===== src/rtl/uart_mmio_ctrl_pkg.sv =====
// Shared definitions for the UART MMIO controller: register offsets, STATUS
// and CTRL bit positions, and the TX sequencer state encoding.
package uart_mmio_pkg;

  localparam logic [1:0] REG_DATA   = 2'd0;
  localparam logic [1:0] REG_STATUS = 2'd1;
  localparam logic [1:0] REG_CTRL   = 2'd2;
  localparam logic [1:0] REG_RXCNT  = 2'd3;

  localparam int ST_TX_FULL     = 0;
  localparam int ST_TX_EMPTY    = 1;
  localparam int ST_RX_AVAIL    = 2;
  localparam int ST_RX_FULL     = 3;
  localparam int ST_TX_BUSY_ANY = 4;
  localparam int ST_RX_OVERRUN  = 5;
  localparam int ST_TX_OVERFLOW = 6;

  localparam int CTRL_RX_IRQ_EN       = 0;
  localparam int CTRL_TX_EMPTY_IRQ_EN = 1;

  typedef enum logic [1:0] {
    TX_IDLE      = 2'd0,
    TX_START     = 2'd1,
    TX_WAIT_BUSY = 2'd2,
    TX_WAIT_DONE = 2'd3
  } tx_state_t;

endpackage


===== src/rtl/uart_mmio_ctrl_fifo.sv =====
// sync_fifo: single-clock first-word-fall-through FIFO.
// Ports: clk, rst (async, active high), push/din write side, pop/dout read
// side (dout shows the head entry whenever not empty), full, empty, count.
// A push while full is accepted only when a pop happens in the same cycle.
module sync_fifo #(
  parameter int WIDTH = 8,
  parameter int DEPTH = 8,
  parameter int CNT_W = $clog2(DEPTH) + 1
) (
  input  logic             clk,
  input  logic             rst,
  input  logic             push,
  input  logic             pop,
  input  logic [WIDTH-1:0] din,
  output logic [WIDTH-1:0] dout,
  output logic             full,
  output logic             empty,
  output logic [CNT_W-1:0] count
);

  localparam int PTR_W = $clog2(DEPTH);

  logic [WIDTH-1:0] mem [DEPTH];
  logic [PTR_W-1:0] rd_ptr;
  logic [PTR_W-1:0] wr_ptr;
  logic             do_push;
  logic             do_pop;

  assign empty   = (count == '0);
  assign full    = (count == CNT_W'(DEPTH));
  assign do_pop  = pop & ~empty;
  assign do_push = push & (~full | do_pop);
  assign dout    = mem[rd_ptr];

  always_ff @(posedge clk) begin
    if (do_push) mem[wr_ptr] <= din;
  end

  // DEPTH is a power of two, so pointers wrap naturally.
  always_ff @(posedge clk or posedge rst) begin
    if (rst) begin
      rd_ptr <= '0;
      wr_ptr <= '0;
      count  <= '0;
    end else begin
      if (do_push) wr_ptr <= wr_ptr + PTR_W'(1);
      if (do_pop)  rd_ptr <= rd_ptr + PTR_W'(1);
      count <= count + CNT_W'(do_push) - CNT_W'(do_pop);
    end
  end

endmodule


===== src/rtl/uart_mmio_ctrl.sv =====
// uart_mmio_ctrl: MMIO front end for the uart_tx / uart_rx byte engines.
// Ports: clk, rst (async, active high); mmio_en/we/addr/wdata request and
// mmio_rdata/mmio_rvalid response (one cycle after a read); tx_data/tx_start
// to uart_tx with tx_busy back; rx_data/rx_data_ready from uart_rx; irq.
//
// TX sequencer states:
//   state        | meaning
//   TX_IDLE      | waiting for a queued byte and uart_tx idle; pops into tx_data
//   TX_START     | tx_start asserted for this single cycle
//   TX_WAIT_BUSY | waiting for uart_tx to report busy
//   TX_WAIT_DONE | waiting for uart_tx to finish the frame
module uart_mmio_ctrl
  import uart_mmio_pkg::*;
#(
  parameter int FIFO_DEPTH = 8,
  parameter int CNT_W      = $clog2(FIFO_DEPTH) + 1
) (
  input  logic        clk,
  input  logic        rst,
  input  logic        mmio_en,
  input  logic        mmio_we,
  input  logic [1:0]  mmio_addr,
  input  logic [15:0] mmio_wdata,
  output logic [15:0] mmio_rdata,
  output logic        mmio_rvalid,
  output logic [7:0]  tx_data,
  output logic        tx_start,
  input  logic        tx_busy,
  input  logic [7:0]  rx_data,
  input  logic        rx_data_ready,
  output logic        irq
);

  tx_state_t        state, state_nxt;
  logic [1:0]       ctrl;
  logic             rx_overrun, tx_overflow;
  logic [7:0]       tx_dout, rx_dout;
  logic             tx_full, tx_empty, rx_full, rx_empty;
  logic [CNT_W-1:0] tx_count, rx_count;
  logic             rd_req, wr_req;
  logic             tx_push, tx_pop, rx_push, rx_pop;
  logic             wr_data, wr_status, wr_ctrl;
  logic [6:0]       status;
  logic [15:0]      rd_mux;

  assign rd_req    = mmio_en & ~mmio_we;
  assign wr_req    = mmio_en & mmio_we;
  assign wr_data   = wr_req & (mmio_addr == REG_DATA);
  assign wr_status = wr_req & (mmio_addr == REG_STATUS);
  assign wr_ctrl   = wr_req & (mmio_addr == REG_CTRL);

  // A full TX FIFO drops the write even if the sequencer pops this cycle.
  assign tx_push = wr_data & ~tx_full;
  assign tx_pop  = (state == TX_IDLE) & ~tx_empty & ~tx_busy;
  assign rx_pop  = rd_req & (mmio_addr == REG_DATA) & ~rx_empty;
  assign rx_push = rx_data_ready & (~rx_full | rx_pop);

  sync_fifo #(.WIDTH(8), .DEPTH(FIFO_DEPTH), .CNT_W(CNT_W)) u_tx_fifo (
    .clk(clk), .rst(rst), .push(tx_push), .pop(tx_pop), .din(mmio_wdata[7:0]),
    .dout(tx_dout), .full(tx_full), .empty(tx_empty), .count(tx_count)
  );

  sync_fifo #(.WIDTH(8), .DEPTH(FIFO_DEPTH), .CNT_W(CNT_W)) u_rx_fifo (
    .clk(clk), .rst(rst), .push(rx_push), .pop(rx_pop), .din(rx_data),
    .dout(rx_dout), .full(rx_full), .empty(rx_empty), .count(rx_count)
  );

  assign status = {tx_overflow, rx_overrun, (state != TX_IDLE) | ~tx_empty,
                   rx_full, ~rx_empty, tx_empty, tx_full};

  always_comb begin
    rd_mux = '0;
    case (mmio_addr)
      REG_DATA:   if (!rx_empty) rd_mux[7:0] = rx_dout;
      REG_STATUS: rd_mux[6:0] = status;
      REG_CTRL:   rd_mux[1:0] = ctrl;
      default:    rd_mux[CNT_W-1:0] = rx_count;
    endcase
  end

  always_comb begin
    state_nxt = state;
    case (state)
      TX_IDLE:      if (tx_pop) state_nxt = TX_START;
      TX_START:     state_nxt = TX_WAIT_BUSY;
      TX_WAIT_BUSY: if (tx_busy) state_nxt = TX_WAIT_DONE;
      default:      if (!tx_busy) state_nxt = TX_IDLE;
    endcase
  end

  assign tx_start = (state == TX_START);

  always_ff @(posedge clk or posedge rst) begin
    if (rst) begin
      state       <= TX_IDLE;
      tx_data     <= '0;
      ctrl        <= '0;
      rx_overrun  <= 1'b0;
      tx_overflow <= 1'b0;
      mmio_rdata  <= '0;
      mmio_rvalid <= 1'b0;
      irq         <= 1'b0;
    end else begin
      state <= state_nxt;
      if (tx_pop) tx_data <= tx_dout;
      if (wr_ctrl) ctrl <= mmio_wdata[1:0];
      // Set has priority over a same-cycle write-one-to-clear.
      rx_overrun  <= (rx_data_ready & rx_full & ~rx_pop) |
                     (rx_overrun & ~(wr_status & mmio_wdata[ST_RX_OVERRUN]));
      tx_overflow <= (wr_data & tx_full) |
                     (tx_overflow & ~(wr_status & mmio_wdata[ST_TX_OVERFLOW]));
      mmio_rvalid <= rd_req;
      mmio_rdata  <= rd_req ? rd_mux : 16'h0000;
      irq <= (ctrl[CTRL_RX_IRQ_EN] & ~rx_empty) |
             (ctrl[CTRL_TX_EMPTY_IRQ_EN] & tx_empty & (state == TX_IDLE));
    end
  end

endmodule


===== config.mk =====
export PLATFORM = asap7
export DESIGN_NAME = uart_mmio_ctrl
export DESIGN_NICKNAME = d
export VERILOG_FILES = /design/src/rtl/uart_mmio_ctrl_pkg.sv /design/src/rtl/uart_mmio_ctrl_fifo.sv /design/src/rtl/uart_mmio_ctrl.sv
export SDC_FILE = /design/constraint.sdc
export NUM_CORES = 1
export LEC_CHECK = 0
export BUFFER_PORTS_ARGS = -buffer_cell BUFx2_ASAP7_75t_R
export CAP_MARGIN = 20
export CORE_ASPECT_RATIO = 0.6
export CORE_UTILIZATION = 40
export CORNER = WC
export DETAILED_ROUTE_END_ITERATION = 6
export PLACE_DENSITY_LB_ADDON = 0.05
export REMOVE_ABC_BUFFERS = 1
export SYNTH_ARGS = -nofsm -noshare
export SYNTH_HDL_FRONTEND = slang
export SYNTH_SLANG_ARGS = --single-unit

===== constraint.sdc =====
# times in ps, capacitances in fF
create_clock -name clk -period 439 [get_ports clk]
set_input_delay 21.95 -clock clk [delete_from_list [all_inputs] [get_ports clk]]
set_output_delay 21.95 -clock clk [all_outputs]
set_load 1 [all_outputs]

* Word-level counts from Yosys, hierarchy flattened
Memories as Yosys holds them, arrays and structs flattened. A register that Yosys moved wholly into a read port is not among the register bits. Cells that the tools add are included.
Operators by class: bitwise logic cells 41, muxes and demuxes 14, eq/ne operators 9, add/subtract/negate cells 8, reductions and logical operators 6
Operators by type and width (count):
- 1-bit AND | 25
- 2-bit case mux with 3 select lines | 3
- 8-bit two-way mux | 2
- 3-bit by 1-bit adder with 3-bit output (second input constant) | 4
- 1-bit inverter | 9
- 4-bit by 1-bit adder with 4-bit output | 2
- 4-bit == test (second input constant) | 2
- 4-bit logical NOT | 2
- 4-bit by 1-bit subtractor with 4-bit output | 2
- 1-bit bitwise OR | 7
- 2-bit two-way mux | 3
- 3-bit case mux with 2 select lines | 1
- 1-bit two-way mux | 5
- 2-bit by 1-bit == test with 1-bit output (second input constant) | 2
- 2-bit == test (second input constant) | 2
- 2-bit logical NOT | 2
- 4-bit by 2-bit inequality test with 1-bit output (second input constant) | 1
- 3-bit AND reduction | 1
- 2-bit by 1-bit inequality test with 1-bit output (second input constant) | 1
- 2-bit inequality test (second input constant) | 1
- 2-bit nonzero test | 1
Word-level totals: output and inout bits 27, bits in registers 36, word-level logic and storage cells 93, memory bits (writable) 128, memories 2
Memory list:
- u_rx_fifo.mem | depth 8, bits a word 8, rd ports 1, clocked after memory_dff 0, wr ports 1, line uart_mmio_ctrl_fifo.sv:23 | logic [WIDTH-1:0] mem [DEPTH];
- u_tx_fifo.mem | depth 8, bits a word 8, rd ports 1, clocked after memory_dff 1, wr ports 1, line uart_mmio_ctrl_fifo.sv:23

* Longest topological paths before layout
Gate-level depths: netlist (run 1).
depth after elaboration 9, mapped depth 9

* Hierarchy
Synthesis (run 1) repeated with hierarchy kept, for this count alone.
Unflattened totals: cells, all modules 1003, area, all modules 126.307 µm²
By module, submodules not included:
- sync_fifo at u_rx_fifo | cells each 433, times used 1, area each 54.004 µm²
- sync_fifo at u_tx_fifo | cells each 433, times used 1, area each 53.990 µm²
- uart_mmio_ctrl | cells each 137, times used 1, area each 18.312 µm²

* Least setup slack after synthesis (run 1)
Ideal clock, no wire load.
kind register to register, from reg u_rx_fifo.count[0], to reg u_rx_fifo.count[2], required time 404.7 ps, arrival time 429.8 ps, clock period less this slack 464.2 ps, cell stages (with the launch flop) 10, setup slack -25.2 ps, cells stage by stage DFFASRHQNx1 BUFx3 AND4x1 INVx1 AND3x1 AO21x1 NAND2x1 FAx1 XNOR2x2 XNOR2x2
On the way: word-level cells in the longest chain between the ends 8, elaborated cells between the ends (all ways) 12, those cells by class 2 x add/sub; 1 x eq/ne; 8 x bitwise; 1 x reduce/logical
Ends and longest elaborated chain:
- start: declaration | line uart_mmio_ctrl_fifo.sv:18 | output logic [CNT_W-1:0] count
- start signal: assignment | line uart_mmio_ctrl_fifo.sv:48 | count <= count + CNT_W'(do_push) - CNT_W'(do_pop);
- 4-bit logical NOT | line uart_mmio_ctrl_fifo.sv:29 | assign empty = (count == '0);
- 1-bit inverter | line uart_mmio_ctrl_fifo.sv:31, uart_mmio_ctrl.sv:55
- 1-bit AND | line uart_mmio_ctrl.sv:55 | assign rx_pop = rd_req & (mmio_addr == REG_DATA) & ~rx_empty;
- 1-bit bitwise OR / 1-bit AND (equally long branches) | line uart_mmio_ctrl.sv:56, uart_mmio_ctrl_fifo.sv:31
- 1-bit AND / 1-bit bitwise OR (equally long branches) | line uart_mmio_ctrl.sv:56, uart_mmio_ctrl_fifo.sv:32
- 1-bit AND | line uart_mmio_ctrl_fifo.sv:32 | assign do_push = push & (~full | do_pop);
- 4-bit by 1-bit adder with 4-bit output | line uart_mmio_ctrl_fifo.sv:48
- 4-bit by 1-bit subtractor with 4-bit output (*) | line uart_mmio_ctrl_fifo.sv:48
Mark *: on every way between the ends. The rest lies on a longest branch, timed or not. A chain may end at the register's enable or synchronous reset.

* Worst setup path after layout (run 1)
from reg u_tx_fifo.count[3], to reg u_tx_fifo.count[2]
On the way: word-level cells in the longest chain between the ends 9, elaborated cells between the ends (all ways) 12, those cells by class 2 x add/sub; 1 x eq/ne; 8 x bitwise; 1 x reduce/logical
Ends and longest elaborated chain:
- start: declaration | line uart_mmio_ctrl_fifo.sv:18
- start signal: assignment | line uart_mmio_ctrl_fifo.sv:48
- 4-bit logical NOT | line uart_mmio_ctrl_fifo.sv:29
- 1-bit inverter | line uart_mmio_ctrl_fifo.sv:31, uart_mmio_ctrl.sv:54
- 1-bit AND (2 in series) | line uart_mmio_ctrl.sv:54 | assign tx_pop = (state == TX_IDLE) & ~tx_empty & ~tx_busy;
- 1-bit AND | line uart_mmio_ctrl_fifo.sv:31 | assign do_pop = pop & ~empty;
- 1-bit bitwise OR | line uart_mmio_ctrl_fifo.sv:32
- 1-bit AND | line uart_mmio_ctrl_fifo.sv:32
- 4-bit by 1-bit adder with 4-bit output | line uart_mmio_ctrl_fifo.sv:48
- 4-bit by 1-bit subtractor with 4-bit output (*) | line uart_mmio_ctrl_fifo.sv:48
Marked as above.

==> impl_metrics.csv, run 1 <==
group,metric,value,unit
logic_synthesis,async_flop_share,0.256,
placement,dp_slack,-9.89,ps
timing,slew_viol_final,0,
setup_path,cp_max_fo,3,
placement,placed_area,129,µm²
layout,layout-drive-gt1-share,0.373,
layout,seqCellArea,54.0,µm²
route,drtAntennaViolNets,0,
placement,place_congestion,0.546,
setup_path,critPathLaunchType,"register",
timing,whs,8.13,ps
setup_path,worstSetupEndpointType,"register",
global_routing,grt_pass1_vias,7645,
global_routing,grt_pass1_wl,4040,µm
logic_synthesis,synth_top_area_frac,0.307,
logic_synthesis,synth_most_common_cell,"NAND2x1",
clock_tree,cts_max_level,4,
placement,hpwl,1770,µm
logic_synthesis,syn_inst,918,
logic_synthesis,synth_seq_cells,172,
timing,slew_headroom,0.454,
floorplanning,initial_core_util,0.409,
logic_synthesis,ys_types,32,
route,wl_m2,1330,µm
logic_synthesis,yosys_warnings,1,
timing,finalCritPeriodShare,1.01,
logic_synthesis,seq_area_frac_synth,0.444,
placement,io_buffer_count,42,
layout,diodes,0,
route,wire_per_inst,2.28,µm
logic_synthesis,synthTopCellsByCount,"151 x NAND2x1, 128 x DFFHQNx1, 106 x INVx1, 101 x OA21x2, 56 x OA211x2",
clock_tree,cts_root_buf,"BUFx8",
logic_synthesis,syn_avg_cell_area,0.132,µm²
route,vias,8439,
clock_tree,path_clk_slew,20,ps
clock_tree,insertion_delay,115,ps
global_routing,grt_max_degree,34,
clock_tree,cts_tree,"built",
route,routed_wirelength,2690,µm
floorplanning,chipHeight,15.5,µm
timing,rsz0062_at_grt,"yes",
power,comb_power_share,0.392,
global_routing,gr-usage-all-layers,0.0847,
route,drt_iter0_drc,208,
layout,finish.net_count,1100,
run_status,violations,"negative setup slack",
layout,design_area,142,µm²
timing,setup_viol,12,
timing,fin_ws,-6.16,ps
route,drc,0,
setup_path,worst_ep_required_time,517,ps
setup_path,critical_path_class,"reg -> reg",
floorplanning,core_region_area,297,µm²
clock_tree,clkSinkCount,172,
floorplanning,die_w,24.5,µm
logic_synthesis,syn_area,122,µm²
route,via_per_inst,7.17,
layout,multi_input_area,56.9,µm²
timing,fmax,2250,MHz
global_routing,overflow,0,
worst_hold_path,hold_class,"in -> reg",
clock_tree,cts_buffers,17,
floorplanning,num_rows,49,
run,drv_cap,0,
power,swShare,0.305,
run_status,status,"finished with violations",
floorplanning,design.portCount,59,
clock_tree,clock_path_buffers,2,
timing,hold_violations,0,
power,pwr-share-clk,0.234,
layout,area_growth,17.2,%
floorplanning,dieArea,380,µm²
power,leakage,1610,nW
layout,stdcell_count,1177,
layout,fillers,1518,
power,p_per_area,14200,nW/µm²
power,p_int,0.00141,W
power,ir_drop,0.00416,V
route,drt_pass1_iterations,3,
logic_synthesis,netlist_top_cells_area,"DFFHQNx1 31%, DFFASRHQNx1 14%, NAND2x1 11%",
timing,fin_crit,445,ps
placement,post-place-cells,1086,
route,route.m3.wl,1110,µm
power,p_switching,0.000619,W
logic_synthesis,synth_ff_type,"DFFHQNx1",
logic_synthesis,synth_top_cell_by_area,"DFFHQNx1",
timing,worstMarginPinSlew,175,ps
route,m4WireLength,196,µm
timing,finClkSkew,9.09,ps
power,sequentialPowerShare,0.374,
setup_path,arrival,524,ps
[area by class of cell]
class | count | share of cell area
Clock buffer | 26 | 0.0565
Tap cell | 98 | 0.0201
Clock inverter | 6 | 0.00542
Timing Repair Buffer | 153 | 0.0913
Inverter | 106 | 0.0326
Tie cell | 52 | 0.0160
Multi-Input combinational cell | 564 | 0.399
Sequential cell | 172 | 0.379
[per-stage QoR]
step	utilization	TNS [ps]	total power, W
finish	0.479	-30.8	0.00203
global route	0.479	-372	0.00210
CTS	0.477	-3.73	0.00203
detailed placement	0.434	-9.89	0.00154
global placement	0.434	-4.04	0.00153
floorplan	-	-3961	0.00139
[logic make-up after synthesis]
group / Yosys count / synth area share
and+or+nand+nor: 286 / 0.208
AOI/OAI and AO/OA: 261 / 0.234
buffers and inverters: 180 / 0.0896
DFF: 172 / 0.444
xor gates and xnor gates: 15 / 0.0199
adders and majority gates: 2 / 0.00336
other: 2 / 0.000719
[flip-flops by register name, indices dropped and copies added, names as in the netlist, 2 cells and up]
signal / count
u_tx_fifo.count: 4
u_rx_fifo.count: 4
tx_data: 8
u_rx_fifo.mem: 64
u_rx_fifo.wr_ptr: 3
u_tx_fifo.mem: 64
u_tx_fifo.rd_ptr: 3
u_rx_fifo.rd_ptr: 3
mmio_rdata: 8
u_tx_fifo.wr_ptr: 3
ctrl: 2
state: 2
[power groups by stage]
stage	logic (W)	registers, W	clock network, W
after floorplan	0.000589	0.000805	0
after global placement	0.000770	0.000764	0
after detailed placement	0.000777	0.000767	0
after CTS	0.000792	0.000757	0.000479
after global routing	0.000836	0.000767	0.000493
final	0.000795	0.000757	0.000475
[path summary, 6_finish.rpt]
| check | from | endpoint | slack [ps] | depth (start not counted) |
|---|---|---|---|---|
| worst min register to register | tx_data[7] | tx_data[7] | 84 | 1 |
| min in group asynchronous | rst | mmio_rdata[4] | 23 | 5 |
| worst max-delay path | u_tx_fifo.count[3] | u_tx_fifo.count[2] | -6 | 7 |
| worst min-delay path | mmio_we | mmio_rdata[1] | 8 | 4 |
| max in group asynchronous | rst | u_tx_fifo.rd_ptr[1] | 284 | 6 |
| worst max register to register | u_tx_fifo.count[3] | u_tx_fifo.count[2] | -6 | 7 |
[layer usage]
metal | global-route usage | share of wire | up-vias
M1 | - | - | 3253
M5 | 0.0190 | 0.018 | 0
M4 | 0.0241 | 0.073 | 48
M3 | 0.140 | 0.41 | 406
M2 | 0.234 | 0.50 | 4732
M7 | 0 | 0 | -
M6 | 0 | 0 | 0
[critical path, cell delays in order, from the launching register on]
cell	delay [ps]
DFFASRHQNx1	96
AND4x1	36
OR3x1	51
OR2x2	43
AO21x1	39
FAx1	37
XNOR2x2	64
XNOR2x2	42
[what timing repair did]
action | 4_1_cts | 5_1_grt
setup buffers | 3 | 2
setup endpoints to repair | 1 | 63
pin swaps | 1 | 5
hold endpoints to repair | 155 | 0
gates resized for setup | 2 | 4
hold buffers | 50 | 0
cloned | 1 | 3
[layout by cell type (no fill, tap or decap), drive strengths merged, types with 8 or more instances in the layout]
cell,netlist,layout
OR3,35,35
DFFASRHQN,44,44
AND2,24,24
NAND2,151,151
AND3,10,10
TIELO,1,8
TIEHI,1,44
OA21,101,101
OAI21,10,10
BUF,74,179
XNOR2,14,14
DFFHQN,128,128
AOI21,16,16
OR4,10,10
AO32,8,8
INV,106,111
NOR2,40,40
AO21,57,57
OA211,56,56
(Power assumes the default switching activity.)
==> inputs of run 2 (changes only) <==
- PLACE_DENSITY_LB_ADDON: 0.05 -> 0.3
- clock period: 439 -> 544 ps (I/O delays scaled with it)
==> run 2 against run 1 <==
Final area down 4.1%. The flow now finishes without violations. Global-route usage down 1.0 points. Critical path type unchanged. Critical path depth unchanged.
==> impl_metrics.csv, run 2 (synthesis results as in run 1) <==
group,metric,value,unit
setup_path,r2r_setup_slack,63,ps
clock_tree,cts_tree,"built",
floorplanning,dieArea,380,µm²
timing,slew_headroom,0.361,
setup_path,arrival,558,ps
floorplanning,num_rows,49,
timing,finClkSkew,9.39,ps
floorplanning,chipHeight,15.5,µm
placement,dp_slack,70.8,ps
clock_tree,insertion_delay,115,ps
global_routing,grt_max_degree,68,
route,routed_wirelength,2280,µm
power,ir_drop,0.00327,V
layout,area_growth,12.3,%
timing,rsz0062_at_grt,"no",
timing,slew_viol_final,0,
floorplanning,initial_core_util,0.409,
clock_tree,cts_root_buf,"BUFx8",
setup_path,r2r_start,"u_tx_fifo.count[0]",
clock_tree,path_clk_slew,20,ps
run,drv_cap,0,
layout,finish.net_count,1056,
worst_hold_path,worstHoldPathCells,4,
global_routing,overflow,0,
power,p_per_area,11200,nW/µm²
power,power,0.00153,W
setup_path,r2r_end,"u_tx_fifo.count[2]",
global_routing,grt_pass1_wl,3630,µm
clock_tree,cts_resized,0,
layout,reg_top3,"u_rx_fifo.mem x64, u_tx_fifo.mem x64",
worst_hold_path,hold_class,"in -> reg",
layout,seqCellArea,54.0,µm²
clock_tree,clock_path_buffers,2,
timing,fin_crit,481,ps
floorplanning,core_region_area,297,µm²
layout,final_common_cell,"NAND2x1",
clock_tree,cts_setup_buffers,0,
clock_tree,cts_max_level,4,
route,wire_per_inst,2.01,µm
layout,layout-drive-gt1-share,0.343,
timing,finalCritPeriodShare,0.883,
layout,utilization,0.460,
clock_tree,clkSinkCount,172,
global_routing,grt_pass1_vias,7040,
worst_hold_path,min_from,"rx_data_ready",
route,vias,8000,
route,drt_pass1_iterations,5,
timing,setup_viol,0,
run_status,status,"finished, final reports clean",
timing,fmax,2080,MHz
worst_hold_path,min_to,"u_rx_fifo.count[0]",
timing,hold_violations,0,
timing,worstMarginPinSlew,204,ps
layout,layout_common_cells,"151 x NAND2x1, 128 x DFFHQNx1, 105 x INVx1, 102 x BUFx2, 101 x OA21x2",
floorplanning,design.portCount,59,
route,via_per_inst,7.06,
layout,fillers,1501,
placement,hpwl,1500,µm
floorplanning,die_w,24.5,µm
placement,place_congestion,0.553,
route,drt_iter0_drc,254,
setup_path,worst_ep_required_time,621,ps
placement,io_buffer_count,42,
clock_tree,cts_buffers,17,
clock_tree,cts-hold-fix-buffers,45,
setup_path,worstSetupEndpointType,"register",
layout,multi_input_area,56.6,µm²
route,drc,0,
setup_path,ff2ff_path_depth,7,
layout,diodes,0,
setup_path,critPathLaunchType,"register",
setup_path,cp_max_fo,5,
setup_path,critical_path_class,"reg -> reg",
route,drtAntennaViolNets,0,
power,leakage,1460,nW
timing,fin_ws,63.5,ps
global_routing,gr-usage-all-layers,0.0746,
[run 2: cell count changes in the layout (fill, tap and decap cells not counted), moves of 2 or more]
cell	before	now
BUFx24	4	1
BUFx10	4	1
BUFx3	5	3
INVx6	0	2
BUFx6f	22	3
BUFx5	4	2
NAND2x1	148	151
BUFx2	122	102
NAND2x2	3	0
[run 2: metrics by stage]
step           instances  hold WS [ps]  TNS, ps  cell area [µm²]
4_1_cts             1133         0.107        0              137
3_5_place_dp        1056          71.1        0              125
5_1_grt             1133          3.88        0              137
3_3_place_gp        1056          71.1        0              125
2_1_floorplan        894          32.3    -1242              118
6_report            1133          7.54        0              137
[run 2: how the worst max path moves through the flow]
stage	slack, ps	end	cells past startpoint	from
after floorplan	-118	mmio_rdata[3]	5	u_rx_fifo.rd_ptr[0]
after global placement	74	u_rx_fifo.count[2]	8	mmio_addr[0]
after detailed placement	71	u_rx_fifo.count[2]	8	mmio_addr[0]
after CTS	64	u_tx_fifo.count[2]	7	u_tx_fifo.count[0]
after global routing	50	u_tx_fifo.count[2]	7	u_tx_fifo.count[0]
final	63	u_tx_fifo.count[2]	7	u_tx_fifo.count[0]
[run 2: final cells by class]
class / instances / area share
clock buffer: 20 / 0.0441
clock inverter: 12 / 0.0136
inverter: 106 / 0.0341
multi-input combinational: 564 / 0.415
sequential: 172 / 0.395
tap: 98 / 0.0209
tie: 52 / 0.0167
timing repair buffer: 109 / 0.0607
[run 2: power by group]
part / leakage (nW) / switching, W / internal [W]
Combinational: 788 / 0.000257 / 0.000333
Sequential: 523 / 0.0000953 / 0.000517
Clock: 152 / 0.000132 / 0.000197
[run 2: worst max-delay path: stages (launching register included)]
cell         delay, ps
DFFASRHQNx1        112
AND4x1              53
OR3x1               55
OR2x2               42
AO21x1              38
FAx1                36
XNOR2x2             64
XNOR2x2             44
[run 2: per-layer routing]
metal | routed length, µm | global-route usage | part of all wire
M2 | 1100 | 0.206 | 0.48
M3 | 949 | 0.122 | 0.42
M4 | 169 | 0.0182 | 0.074
M5 | 60 | 0.0213 | 0.026
M6 | 0 | 0 | 0
M7 | 0 | 0 | 0
